### src/rtl/wb_trace_fifo.sv
// Register-write trace FIFO: records (pc, reg, data) for every nonzero-register
// write and presents them first-word-fall-through with overflow accounting.
module wb_trace_fifo #(
    parameter int DEPTH  = 16,
    parameter int AW     = 4,
    parameter int DROP_W = 16
) (
    input  logic              clock,
    input  logic              reset,
    input  logic              wb_en,
    input  logic [4:0]        wb_reg,
    input  logic [31:0]       wb_data,
    input  logic [11:0]       wb_pc,
    input  logic              freeze,
    output logic              out_valid,
    input  logic              out_ready,
    output logic [11:0]       out_pc,
    output logic [4:0]        out_reg,
    output logic [31:0]       out_data,
    output logic [AW:0]       count,
    output logic              overflow,
    output logic [DROP_W-1:0] drop_cnt
);
    localparam int EW = 49;

    logic [EW-1:0] mem [DEPTH];
    logic [AW-1:0] wr_ptr, rd_ptr, rd_nxt;
    logic [AW:0]   cnt_nxt, cnt_after_pop;
    logic [EW-1:0] wb_entry, head_nxt;
    logic          cap, full, pop, push, drop;

    assign wb_entry = {wb_pc, wb_reg, wb_data};

    always_comb begin
        full          = (count == (AW+1)'(DEPTH));
        cap           = wb_en & (wb_reg != 5'd0) & ~freeze;
        pop           = out_valid & out_ready;
        push          = cap & (~full | pop);
        drop          = cap & full & ~pop;
        rd_nxt        = rd_ptr + AW'(pop);
        cnt_after_pop = count - (AW+1)'(pop);
        cnt_nxt       = cnt_after_pop + (AW+1)'(push);
        // Output registers track the head after this edge; if the FIFO drains
        // to the incoming entry, it comes straight from the write port.
        head_nxt = {out_pc, out_reg, out_data};
        if (cnt_nxt != '0) begin
            if (cnt_after_pop == '0)
                head_nxt = wb_entry;
            else
                head_nxt = mem[rd_nxt];
        end
    end

    always_ff @(posedge clock) begin
        if (push)
            mem[wr_ptr] <= wb_entry;
    end

    always_ff @(posedge clock) begin
        if (reset) begin
            wr_ptr    <= '0;
            rd_ptr    <= '0;
            count     <= '0;
            out_valid <= 1'b0;
            out_pc    <= '0;
            out_reg   <= '0;
            out_data  <= '0;
            overflow  <= 1'b0;
            drop_cnt  <= '0;
        end else begin
            wr_ptr    <= wr_ptr + AW'(push);
            rd_ptr    <= rd_nxt;
            count     <= cnt_nxt;
            out_valid <= (cnt_nxt != '0);
            {out_pc, out_reg, out_data} <= head_nxt;
            if (drop) begin
                overflow <= 1'b1;
                if (drop_cnt != '1)
                    drop_cnt <= drop_cnt + DROP_W'(1);
            end
        end
    end
endmodule

### config.mk
export PLATFORM = asap7
export DESIGN_NAME = wb_trace_fifo
export DESIGN_NICKNAME = d
export VERILOG_FILES = /design/src/rtl/wb_trace_fifo.sv
export SDC_FILE = /design/constraint.sdc
export NUM_CORES = 1
export LEC_CHECK = 0
export ABC_CLOCK_PERIOD_IN_PS = 340
export BUFFER_PORTS_ARGS = -buffer_cell BUFx4_ASAP7_75t_R
export CAP_MARGIN = 20
export CORE_MARGIN = 1.2
export CORE_UTILIZATION = 50
export CORNER = TC
export CTS_BUF_LIST = BUFx4_ASAP7_75t_R BUFx8_ASAP7_75t_R BUFx16f_ASAP7_75t_R
export DETAILED_ROUTE_END_ITERATION = 8
export PLACE_DENSITY = 0.76
export SLEW_MARGIN = 5
export SYNTH_ARGS = -nofsm -noshare
export SYNTH_HDL_FRONTEND = slang
export SYNTH_SLANG_ARGS = --single-unit
### constraint.sdc
# times in ps, capacitances in fF
create_clock -name clock -period 340 [get_ports clock]
set_input_delay 68 -clock clock [delete_from_list [all_inputs] [get_ports clock]]
set_output_delay 68 -clock clock [all_outputs]
set_load 10 [all_outputs]
==> results of run 1 <==
## power breakdown
| part | switching, mW | internal, mW | total (mW) |
|---|---|---|---|
| clock network | 1.07 | 1.06 | 2.13 |
| registers | 0.337 | 3.71 | 4.05 |
| logic | 2.03 | 2.16 | 4.19 |
| total | 3.43 | 6.94 | 10.4 |
## area by class of cell
class                   count  area (um2)  share of cell area
clock buffers              65        17.0              0.0250
clock inverters            17        1.78             0.00262
inverters                  85        3.99             0.00588
multi-input cells        3253         321               0.472
flip-flops and latches    864         252               0.371
well taps                 323        9.42              0.0139
repair buffers            561        74.0               0.109
## synth_stat cells (3+ instances only)
| library cell | n |
|---|---|
| BUFx2 | 372 |
| AND3x2 | 3 |
| BUFx4f | 14 |
| XOR2x2 | 4 |
| NOR2x1 | 789 |
| DFFHQNx1 | 864 |
| AO21x2 | 120 |
| AND2x2 | 218 |
| INVx1 | 82 |
| AND3x1 | 175 |
| AO33x2 | 25 |
| AND2x4 | 6 |
| OA21x2 | 111 |
| OR2x2 | 11 |
| OA211x2 | 126 |
| OAI21x1 | 53 |
| BUFx6f | 31 |
| OR4x1 | 9 |
| AOI21x1 | 26 |
| NAND2x1 | 15 |
| XNOR2x2 | 17 |
| BUFx3 | 57 |
| AND4x1 | 48 |
| BUFx12f | 29 |
| AO21x1 | 1061 |
| OR3x1 | 238 |
| AND5x1 | 8 |
| OA22x2 | 129 |
| OR5x1 | 5 |
| AOI221x1 | 23 |
| AO31x2 | 23 |
## metal layers
metal	vias up	global-route usage
M1	16455	-
M2	24310	0.294
M3	3219	0.251
M4	267	0.0344
M5	4	0.0170
M6	2	0
M7	-	0
## critical path: stages, from the launching register on
cell      delay, ps
DFFHQNx3         87
BUFx10           43
AND2x2           51
AO21x1           22
OA22x2           25
OA211x2          37
OAI21x1          13
AO33x2           29
## stage by stage
stage	worst slack (ps)	total power, mW	cell area, um2
3_5_place_dp	-61.7	8.11	643
6_report	-30.2	10.4	679
4_1_cts	-13.9	10.3	668
2_1_floorplan	-9.75	7.32	623
3_3_place_gp	-58.8	8.07	643
5_1_grt	-30.4	10.6	679
## cell families (layout without fill, tap and decap cells)
| family | count (synthesis) | after routing |
|---|---|---|
| XOR/XNOR | 21 | 21 |
| flip-flops | 864 | 864 |
| buffers and inverters | 588 | 728 |
| AND/OR/NAND/NOR | 1528 | 1528 |
| AO/OA/AOI/OAI | 1704 | 1704 |
## repair_timing
item / in CTS / in global routing
hold buffers: 6 / 0
gates resized for setup: 63 / 118
setup endpoints to repair: 132 / 284
hold endpoints to repair: 26 / 0
pin swaps: 6 / 22
cloned: 7 / 18
setup buffers: 8 / 16
## path summary, 6_finish.rpt
kind	slack, ps	from	cells after the start	to
hold / removal	9	wb_data[16]	2	mem[2][16]$_DFFE_PP_
hold reg to reg	58	drop_cnt[5]$_SDFFE_PP0P_	1	drop_cnt[5]$_SDFFE_PP0P_
setup / recovery	-30	rd_ptr[1]$_SDFF_PP0_	7	out_data[25]$_SDFFE_PP0P_
setup reg to reg	-30	rd_ptr[1]$_SDFF_PP0_	7	out_data[25]$_SDFFE_PP0P_
==> summary.txt, run 1 <==
Status - complete, but fails checks
Failing checks - setup timing
Total Routed Length - 15200 um
Final Util - 0.557
Synth area leader - DFFHQNx1
Worst-path clk slew - 20 ps
Net Count, Synth - 4759
Vias in the first global route - 38362
Ranking of synthesized cells by area - DFFHQNx1 (41%), AO21x1 (15%), NOR2x1 (11%)
Xor/xnor share of the synthesized area - 0.00548
MaxCap Viol Count - 0
Die area - 0.00140 mm2
Max reg flops - 784
CP arrival - 457 ps
Leakage Power - 732 nW
Adder-cell share of the synthesized area - 0
Clock sink total - 864
Total GRT Usage - 0.123
Max VDD drop - 0.00609 V
Overflow after GRT - 0
Die Wd - 37.5 um
Iter 0 DRT Violations - 1212
Fin Setup TNS - -891 ps
Core Area - 0.00122 mm2
Hold/Removal Path Class - in -> reg
Htree depth - 2
Final #Nets - 4865
Post-synthesis simple-gate area fraction - 0.221
Crit Path Category - reg -> reg
Clock root cell - BUFx8
Avg Vias per Cell - 8.56
Sequential cell area fraction in the yosys report - 0.410
CP endpoint kind - register
Antenna Nets Post-Route - 0
DP Wirelength - 9820 um
WHS - 9.19 ps
Residual DRC - 0
Drt pass-1 iters - 5
Setup Viol. Count Final - 66
Largest family of logic cells by synthesized area - compound AO/OA/AOI/OAI gates
Ant diodes - 0
Initial Util - 0.504
Post-synthesis cell area - 615 um2
Non-Filler Instances - 5168
CP Max Fanout - 97
Placed cells - 5032
Commonest non-fill, non-tap cell in the layout - AO21x1
Synthesis Warnings - 1
Ports - 126
M4 wire length - 2160 um
Tmin final - 370 ps
Layout Skew - 11.3 ps
Post-synthesis compound-gate area fraction - 0.283
Largest net degree at the start of global routing - 98
Reg with most FFs - mem
TritonCTS clock tree - done
Pwr per Cell Area - 15300 mW/mm2
Unrepaired setup endpoints after global routing - yes
Gate Count Post-Synth - 4705
Clk Latency, worst-skew pair - 105 ps
Synth top area share - 0.410
Top Registers - mem: 784 flops, out_data: 32 flops, drop_cnt: 16 flops
Worst slew margin - 0.516
Final Max Slew Viols - 0
Netlist cell types - 41
Synthesis-stage register bit count - 864
Crit path launch type - register
Die Span Y - 37.5 um
Share of layout cells above drive strength 1 - 0.321
Clk buf depth - 3
Synth async-reset ratio - 0
Filler cell count - 5675
Total number of vias - 44257
Worst setup margin - -30.2 ps
Routed wl M3 - 7360 um
CTS buffer count - 46
Rows - 129
Syn-to-layout area delta - 10.5%
Commonest non-fill, non-tap cells in the layout - AO21x1 (1059), DFFHQNx1 (862), NOR2x1 (703)
Top Layer Used - M7
Port Buffers - 125
Avg WL per Cell - 2.95 um
WP data required - 427 ps
Slew @ Worst Pin - 155 ps
Mean post-synth cell area - 0.131 um2
Routability cong. - 0.595
Final Hold Fails - 0
First-pass GRT wire length - 22000 um
Synth Flop Type - DFFHQNx1
M2 wire length - 5420 um
Fmax - 2700 MHz
Final worst-path cycle share - 1.09
No activity file was read; power rests on OpenSTA's default activity.
==> run 2: changes to the inputs <==
CORE_UTILIZATION = 55   (was 50)
PLACE_DENSITY = 0.82   (was 0.76)
SETUP_SLACK_MARGIN = 50.0   (was not set)
==> run 2 against run 1 <==
The flow still finishes with violations (setup timing). Register-to-register slack got worse by 15 ps. Routed wire length increased by 5.2%. Sequential power about the same. Cell count increased by 0.81%. Critical path depth increased by 3. First-iteration DRC count increased by 9.1%. Via count increased by 2.8%. Sequential cell count unchanged. Utilization increased by 7.4 points. Worst setup slack got worse by 15 ps. Critical endpoint is now out_data[28]$_SDFFE_PP0P_. Largest cell class unchanged. Largest power group unchanged.
==> summary.txt, run 2 (synthesis results as in run 1) <==
Clk buf depth - 3 (unchanged)
Status - complete, but fails checks (unchanged)
Die area - 0.00128 mm2 (was 0.00140 mm2)
Final Hold Fails - 0 (unchanged)
Clk Latency, worst-skew pair - 108 ps (was 105 ps)
Core Area - 0.00111 mm2 (was 0.00122 mm2)
Worst setup margin - -45.6 ps (was -30.2 ps)
Worst Path Buf+Inv - 4 (was 1)
Total GRT Usage - 0.136 (was 0.123)
Tmin final - 386 ps (was 370 ps)
Power Total - 10.4 mW (about the same)
CP arrival - 468 ps (was 457 ps)
Total Routed Length - 16000 um (was 15200 um)
Worst-path clk slew - 21 ps (was 20 ps)
Ant diodes - 0 (unchanged)
Fin area - 700 um2 (was 679 um2)
Clock power frac - 0.208 (was 0.205)
Critical R2R Launch - out_valid$_SDFF_PP0_ (was rd_ptr[1]$_SDFF_PP0_)
Overflow after GRT - 0 (unchanged)
Hold/Removal Path Class - in -> reg (unchanged)
Largest delay share family, worst path - buffers and inverters (was compound AO/OA/AOI/OAI gates)
DP Wirelength - 9710 um (was 9820 um)
Seq pwr share - 0.390 (about the same)
Unrepaired setup endpoints after global routing - yes (unchanged)
CP dominant cell by count - BUFx12f
Drt pass-1 iters - 6 (was 5)
Share of layout cells above drive strength 1 - 0.361 (was 0.321)
MaxCap Viol Count - 0 (unchanged)
M4 wire length - 2650 um (was 2160 um)
Clock root cell - BUFx8 (unchanged)
M2 wire length - 5090 um (was 5420 um)
Initial Util - 0.555 (was 0.504)
Fmax - 2590 MHz (was 2700 MHz)
Terminus of the critical flop-to-flop path - out_data[28]$_SDFFE_PP0P_ (was out_data[25]$_SDFFE_PP0P_)
Routability cong. - 0.586 (was 0.595)
Final Max Slew Viols - 0 (unchanged)
First-pass GRT wire length - 22300 um (was 22000 um)
Fin Setup TNS - -2782 ps (was -891 ps)
Setup slack at placement - -59.8 ps (was -61.7 ps)
Sw Ratio - 0.336 (was 0.331)
Crit Path Category - reg -> reg (unchanged)
Commonest non-fill, non-tap cells in the layout - AO21x1 (1060), DFFHQNx1 (863), NOR2x1 (542) (was AO21x1 (1059), DFFHQNx1 (862), NOR2x1 (703))
Residual DRC - 0 (unchanged)
Combinational power share - 0.402 (was 0.404)
Die Wd - 35.8 um (was 37.5 um)
Vias in the first global route - 39326 (was 38362)
Crit-path slowest cell - DFFHQNx1 (was DFFHQNx3)
Hold path start - wb_data[7] (was wb_data[16])
Largest net degree at the start of global routing - 68 (was 98)
CTS buffer count - 47 (was 46)
Antenna Nets Post-Route - 0 (unchanged)
Final #Nets - 4922 (was 4865)
Rows - 123 (was 129)
TritonCTS clock tree - done (unchanged)
Die Span Y - 35.8 um (was 37.5 um)
Iter 0 DRT Violations - 1322 (was 1212)
Setup Viol. Count Final - 327 (was 66)
CP Launch Point - out_valid$_SDFF_PP0_ (was rd_ptr[1]$_SDFF_PP0_)
CP endpoint kind - register (unchanged)
Htree depth - 2 (unchanged)
Pwr per Cell Area - 14900 mW/mm2 (was 15300 mW/mm2)
Commonest non-fill, non-tap cell in the layout - AO21x1 (unchanged)
Syn-to-layout area delta - 13.9% (was 10.5%)
Avg Vias per Cell - 8.73 (was 8.56)
Crit path launch type - register (unchanged)
Clock sink total - 864 (unchanged)
Filler cell count - 4866 (was 5675)
Top Registers - mem: 784 flops, out_data: 32 flops, drop_cnt: 16 flops (unchanged)
Port Buffers - 125 (unchanged)
Worst slew margin - 0.443 (was 0.516)
R2R Setup Slk - -46 ps (was -30 ps)
Routed wl M3 - 7890 um (was 7360 um)
Max reg flops - 784 (unchanged)
Max stage delay on crit path - 54 ps (was 87 ps)
NetSw - 3.49 mW (was 3.43 mW)
Critical Path Sink - out_data[28]$_SDFFE_PP0P_ (was out_data[25]$_SDFFE_PP0P_)
Max VDD drop - 0.00880 V (was 0.00609 V)
Worst-path cell chain - BUFx6f, INVx8, AND3x4, XNOR2x2, BUFx12f, BUFx12f, OR3x1, AO21x1, AO31x2, AOI221x1 (was BUFx10, AND2x2, AO21x1, OA22x2, OA211x2, OAI21x1, AO33x2)
WP data required - 422 ps (was 427 ps)
Final worst-path cycle share - 1.13 (was 1.09)
Reg with most FFs - mem (unchanged)
Leakage Power - 786 nW (was 732 nW)
Ports - 126 (unchanged)
CP Max Fanout - 26 (was 97)
Slew @ Worst Pin - 178 ps (was 155 ps)
Avg WL per Cell - 3.08 um (was 2.95 um)
Critical path depth - 10 (was 7)
Failing checks - setup timing (unchanged)
Layout Skew - 12.2 ps (was 11.3 ps)
Cell Int Power - 6.91 mW (was 6.94 mW)
Total number of vias - 45506 (was 44257)
Reg2Reg Depth - 10 (was 7)
Post-placement cell area - 642 um2 (was 643 um2)
-- run 2: cell count changes in the layout (fill, tap and decap cells not counted), moves of 3 or more --
cell,change
NOR2x2,+161
AND2x2,+12
BUFx12f,+48
NOR2x1,-161
INVx3,+4
BUFx6f,-20
AND2x4,-12
BUFx4f,+8
BUFx10,+6
BUFx2,+3
BUFx3,+4
-- run 2: worst min path at each step --
stage | to | slack (ps) | depth (start not counted)
after floorplan | drop_cnt[5]$_SDFFE_PP0P_ | 55 | 1
after global placement | drop_cnt[5]$_SDFFE_PP0P_ | 57 | 1
after detailed placement | drop_cnt[5]$_SDFFE_PP0P_ | 59 | 1
after CTS | mem[4][38]$_DFFE_PP_ | 0.09 | 2
after global routing | mem[15][30]$_DFFE_PP_ | 0.7 | 2
final | mem[9][7]$_DFFE_PP_ | 7 | 2
-- run 2: routing by layer --
metal / track usage / vias to the layer above / share of wire
M7: 0 / - / 0
M6: 0 / 0 / 0.00037
M5: 0.0224 / 4 / 0.025
M4: 0.0377 / 378 / 0.17
M3: 0.286 / 3975 / 0.49
M2: 0.316 / 24578 / 0.32
M1: - / 16571 / -
-- run 2: area by class of cell --
cell class                      count  area, um2  share of cell area
Clock inverter                     23       2.32             0.00331
Clock buffer                       60       16.8              0.0240
Sequential cell                   864        252               0.360
Inverter                           85       3.98             0.00569
Timing Repair Buffer              614       86.1               0.123
Timing Repair inverter              1     0.0875            0.000125
Tap cell                          308       8.98              0.0128
Multi-Input combinational cell   3255        330               0.471
-- run 2: power by group through the flow --
| stage | combinational, mW | clock (mW) | sequential (mW) |
|---|---|---|---|
| after floorplan | 3.25 | 0 | 4.10 |
| after global placement | 3.88 | 0 | 4.13 |
| after detailed placement | 3.92 | 0 | 4.14 |
| after CTS | 4.06 | 2.15 | 4.05 |
| after global routing | 4.29 | 2.23 | 4.07 |
| final | 4.18 | 2.16 | 4.06 |
-- run 2: worst reg2reg max path, stage delays in order, from the launching register on --
cell and delay [ps]:
DFFHQNx1 54, BUFx6f 28, INVx8 12, AND3x4 31, XNOR2x2 56, BUFx12f 28, BUFx12f 59, OR3x1 35
AO21x1 24, AO31x2 20, AOI221x1 15
-- run 2: through the flow --
stage,std cells,utilization,hold WS [ps]
floorplan,4705,-,54.6
global placement,4992,0.579,57.3
detailed placement,4992,0.579,58.9
CTS,5137,0.615,0.0890
global route,5210,0.631,0.706
finish,5210,0.631,6.85
-- run 2: what timing repair did --
action / in CTS / in global routing
setup buffers: 28 / 29
gates resized for setup: 241 / 188
hold buffers: 10 / 0
hold endpoints to repair: 31 / 0
cloned: 24 / 44
pin swaps: 34 / 23
setup endpoints to repair: 880 / 911
==> run 3: changes to the inputs <==
ABC_AREA = 1   (was not set)
==> run 3 against run 2 <==
Utilization grew 0.30 points. First-iteration DRC count shrank 21%. Worst hold slack gained 0.41 ps. The flow still finishes with violations (setup timing). Routed wire length grew 3.2%. Non-clock buffer count grew 89. Global-route usage shrank 1.3 points. Clock skew shrank 1.5 ps. Power grew 18%. Clock-buffer cell count grew 3. Critical path depth grew 4. Die area grew 11%. Critical endpoint is now out_data[19]$_SDFFE_PP0P_.
==> summary.txt, run 3 <==
Clock root cell - BUFx8 (unchanged)
Syn-to-layout area delta - 14.2% (was 13.9%)
NetSw - 4.99 mW (was 3.49 mW)
CTS buffer count - 45 (was 47)
Reg2Reg Depth - 14 (was 10)
TritonCTS clock tree - done (unchanged)
Total number of vias - 49929 (was 45506)
WP data required - 423 ps (was 422 ps)
Seq pwr share - 0.322 (was 0.390)
Ports - 126 (unchanged)
First-pass GRT wire length - 23200 um (was 22300 um)
Core Area - 0.00124 mm2 (was 0.00111 mm2)
Ant diodes - 0 (unchanged)
Largest net degree at the start of global routing - 50 (was 68)
Filler cell count - 5437 (was 4866)
Synth async-reset ratio - 0 (unchanged)
Gate Count Post-Synth - 5807 (was 4705)
Clock sink total - 864 (unchanged)
Clk Latency, worst-skew pair - 102 ps (was 108 ps)
Netlist cell types - 31 (was 41)
Critical R2R Launch - out_valid$_SDFF_PP0_ (unchanged)
Post-synthesis cell area - 688 um2 (was 615 um2)
Final Max Slew Viols - 0 (unchanged)
Avg Vias per Cell - 7.85 (was 8.73)
Top Registers - mem: 784 flops, out_data: 32 flops, drop_cnt: 16 flops (unchanged)
Tmin final - 390 ps (was 386 ps)
Fin Setup TNS - -19126 ps (was -2782 ps)
Leakage Power - 829 nW (was 786 nW)
Synth top area share - 0.366 (was 0.410)
Clock power frac - 0.170 (was 0.208)
Slew @ Worst Pin - 146 ps (was 178 ps)
Synth area leader - DFFHQNx1 (unchanged)
Cell Int Power - 7.29 mW (was 6.91 mW)
Layout Skew - 10.7 ps (was 12.2 ps)
Pwr per Cell Area - 15600 mW/mm2 (was 14900 mW/mm2)
Vias in the first global route - 43692 (was 39326)
Commonest non-fill, non-tap cell in the layout - OAI21x1 (was AO21x1)
Total Routed Length - 16500 um (was 16000 um)
Hold Path Depth - 2 (unchanged)
Commonest non-fill, non-tap cells in the layout - OAI21x1 (1041), INVx1 (864), DFFHQNx1 (863) (was AO21x1 (1060), DFFHQNx1 (863), NOR2x1 (542))
Avg WL per Cell - 2.60 um (was 3.08 um)
Failing checks - setup timing (unchanged)
Power Total - 12.3 mW (was 10.4 mW)
Setup Viol. Count Final - 833 (was 327)
Fmax - 2560 MHz (was 2590 MHz)
CP arrival - 473 ps (was 468 ps)
Synth Flop Type - DFFHQNx1 (unchanged)
CP Launch Point - out_valid$_SDFF_PP0_ (unchanged)
Ranking of synthesized cells by area - DFFHQNx1 (37%), OAI21x1 (18%), NOR2x1 (12%) (was DFFHQNx1 (41%), AO21x1 (15%), NOR2x1 (11%))
Initial Util - 0.556 (was 0.555)
Die Wd - 37.8 um (was 35.8 um)
Reg with most FFs - mem (unchanged)
Grt M4 use - 0.0181 (was 0.0377)
Synthesis Warnings - 1 (unchanged)
Combinational power share - 0.508 (was 0.402)
CP endpoint kind - register (unchanged)
Mean post-synth cell area - 0.118 um2 (was 0.131 um2)
Status - complete, but fails checks (unchanged)
Max reg flops - 784 (unchanged)
Net Count, Synth - 5861 (was 4759)
Antenna Nets Post-Route - 0 (unchanged)
CP Max Fanout - 12 (was 26)
Top-count cell post-synth - OAI21x1 (was AO21x1)
Hold path start - wb_data[0] (was wb_data[7])
Register Area - 252 um2 (about the same)
Max VDD drop - 0.00955 V (was 0.00880 V)
Port Buffers - 125 (unchanged)
Die Span Y - 37.8 um (was 35.8 um)
Crit path launch type - register (unchanged)
Unrepaired setup endpoints after global routing - yes (unchanged)
Synthesis-stage register bit count - 864 (unchanged)
DP Wirelength - 10300 um (was 9710 um)
Commonest cells post-synth - OAI21x1 (1041), NOR2x1 (971), INVx1 (872) (was AO21x1 (1061), DFFHQNx1 (864), NOR2x1 (789))
Clk buf depth - 3 (unchanged)
Hold/Removal Path Class - in -> reg (unchanged)
Routability cong. - 0.574 (was 0.586)
Final worst-path cycle share - 1.15 (was 1.13)
Sw Ratio - 0.407 (was 0.336)
Residual DRC - 0 (unchanged)
Terminus of the critical flop-to-flop path - out_data[19]$_SDFFE_PP0P_ (was out_data[28]$_SDFFE_PP0P_)
Grt M3 use - 0.262 (was 0.286)
Htree depth - 2 (unchanged)
Worst setup margin - -50.2 ps (was -45.6 ps)
Share of layout cells above drive strength 1 - 0.174 (was 0.361)
Total GRT Usage - 0.124 (was 0.136)
Sequential cell area fraction in the yosys report - 0.366 (was 0.410)
Final Hold Fails - 0 (unchanged)
Worst Hold Endpoint - mem[7][0]$_DFFE_PP_ (was mem[9][7]$_DFFE_PP_)
Grt M2 use - 0.301 (was 0.316)
Setup slack at placement - -57.3 ps (was -59.8 ps)
Die area - 0.00143 mm2 (was 0.00128 mm2)
Final #Nets - 6063 (was 4922)
Worst-path clk slew - 22 ps (was 21 ps)
Worst slew margin - 0.544 (was 0.443)
MaxCap Viol Count - 0 (unchanged)
Rows - 130 (was 123)
Most Used Layer, Global Route - M2 (unchanged)
Iter 0 DRT Violations - 1041 (was 1322)
Overflow after GRT - 0 (unchanged)
Multi-input logic area - 369 um2 (was 330 um2)
Crit Path Category - reg -> reg (unchanged)
R2R Setup Slk - -50 ps (was -46 ps)
Drt pass-1 iters - 4 (was 6)
==> run 3: repair_timing <==
item / CTS / global route
pin swaps: 20 / 38
setup buffers: 7 / 46
endpoints found under the hold margin: 4 / 0
hold buffers: 1 / 0
cloned: 5 / 58
resized for setup: 68 / 389
setup endpoints to repair: 879 / 891
==> run 3: metrics by stage <==
| step | cells | utilization | cell area (um2) | hold WS, ps |
|---|---|---|---|---|
| global placement | 6171 | 0.589 | 729 | 64.5 |
| floorplan | 5807 | - | 692 | 69.1 |
| global route | 6364 | 0.634 | 785 | 3.28 |
| finish | 6364 | 0.634 | 785 | 7.25 |
| detailed placement | 6171 | 0.589 | 729 | 65.0 |
| CTS | 6260 | 0.607 | 751 | 1.99 |
==> run 3: layout make-up <==
class,count,share of cell area
Clock buffer,63,0.0214
Clock inverter,13,0.00115
Inverter,880,0.0496
Multi-Input combinational cell,3515,0.470
Sequential cell,864,0.321
Tap cell,326,0.0121
Timing Repair Buffer,703,0.125
==> run 3: worst max-delay path, stage by stage, from the launching register on <==
cell,delay [ps]
DFFHQNx1,54
BUFx6f,24
NOR3x2,26
BUFx6f,27
XOR2x2,35
BUFx3,26
BUFx12f,21
BUFx6f,31
AOI21x1,18
OAI21x1,12
AOI21x1,16
NOR2x1,17
OAI21x1,15
NOR2x1,14
NOR2x1,14
==> run 3: power groups by stage <==
stage / logic [mW] / clock network [mW] / registers [mW]
2_1_floorplan: 4.92 / 0 / 4.04
3_3_place_gp: 5.90 / 0 / 4.05
3_5_place_dp: 5.95 / 0 / 4.06
4_1_cts: 6.14 / 2.08 / 3.96
5_1_grt: 6.49 / 2.16 / 3.98
6_report: 6.23 / 2.09 / 3.96
==> run 3: kinds of logic (layout without fill, tap and decap cells) <==
logic type | after synthesis | in the layout | share of synthesized area
buffers and inverters | 1429 | 1659 | 0.117
AND/OR/NAND/NOR | 1154 | 1155 | 0.149
AO/OA/AOI/OAI | 2343 | 2343 | 0.364
flip-flops | 864 | 864 | 0.366
XOR/XNOR | 17 | 17 | 0.00397
==> run 3: layer usage <==
| metal | wire length, um | vias to the layer above |
|---|---|---|
| M1 | - | 18802 |
| M2 | 5410 | 27270 |
| M3 | 8330 | 3541 |
| M4 | 2410 | 300 |
| M5 | 364 | 10 |
| M6 | 1 | 6 |
| M7 | 16 | - |
==> run 3: worst max-delay path by stage <==
stage	end	depth (start not counted)
6_report	out_data[19]$_SDFFE_PP0P_	14
5_1_grt	out_data[23]$_SDFFE_PP0P_	14
4_1_cts	mem[15][33]$_DFFE_PP_	12
3_5_place_dp	out_data[0]$_SDFFE_PP0P_	13
3_3_place_gp	out_data[3]$_SDFFE_PP0P_	13
2_1_floorplan	out_data[10]$_SDFFE_PP0P_	13
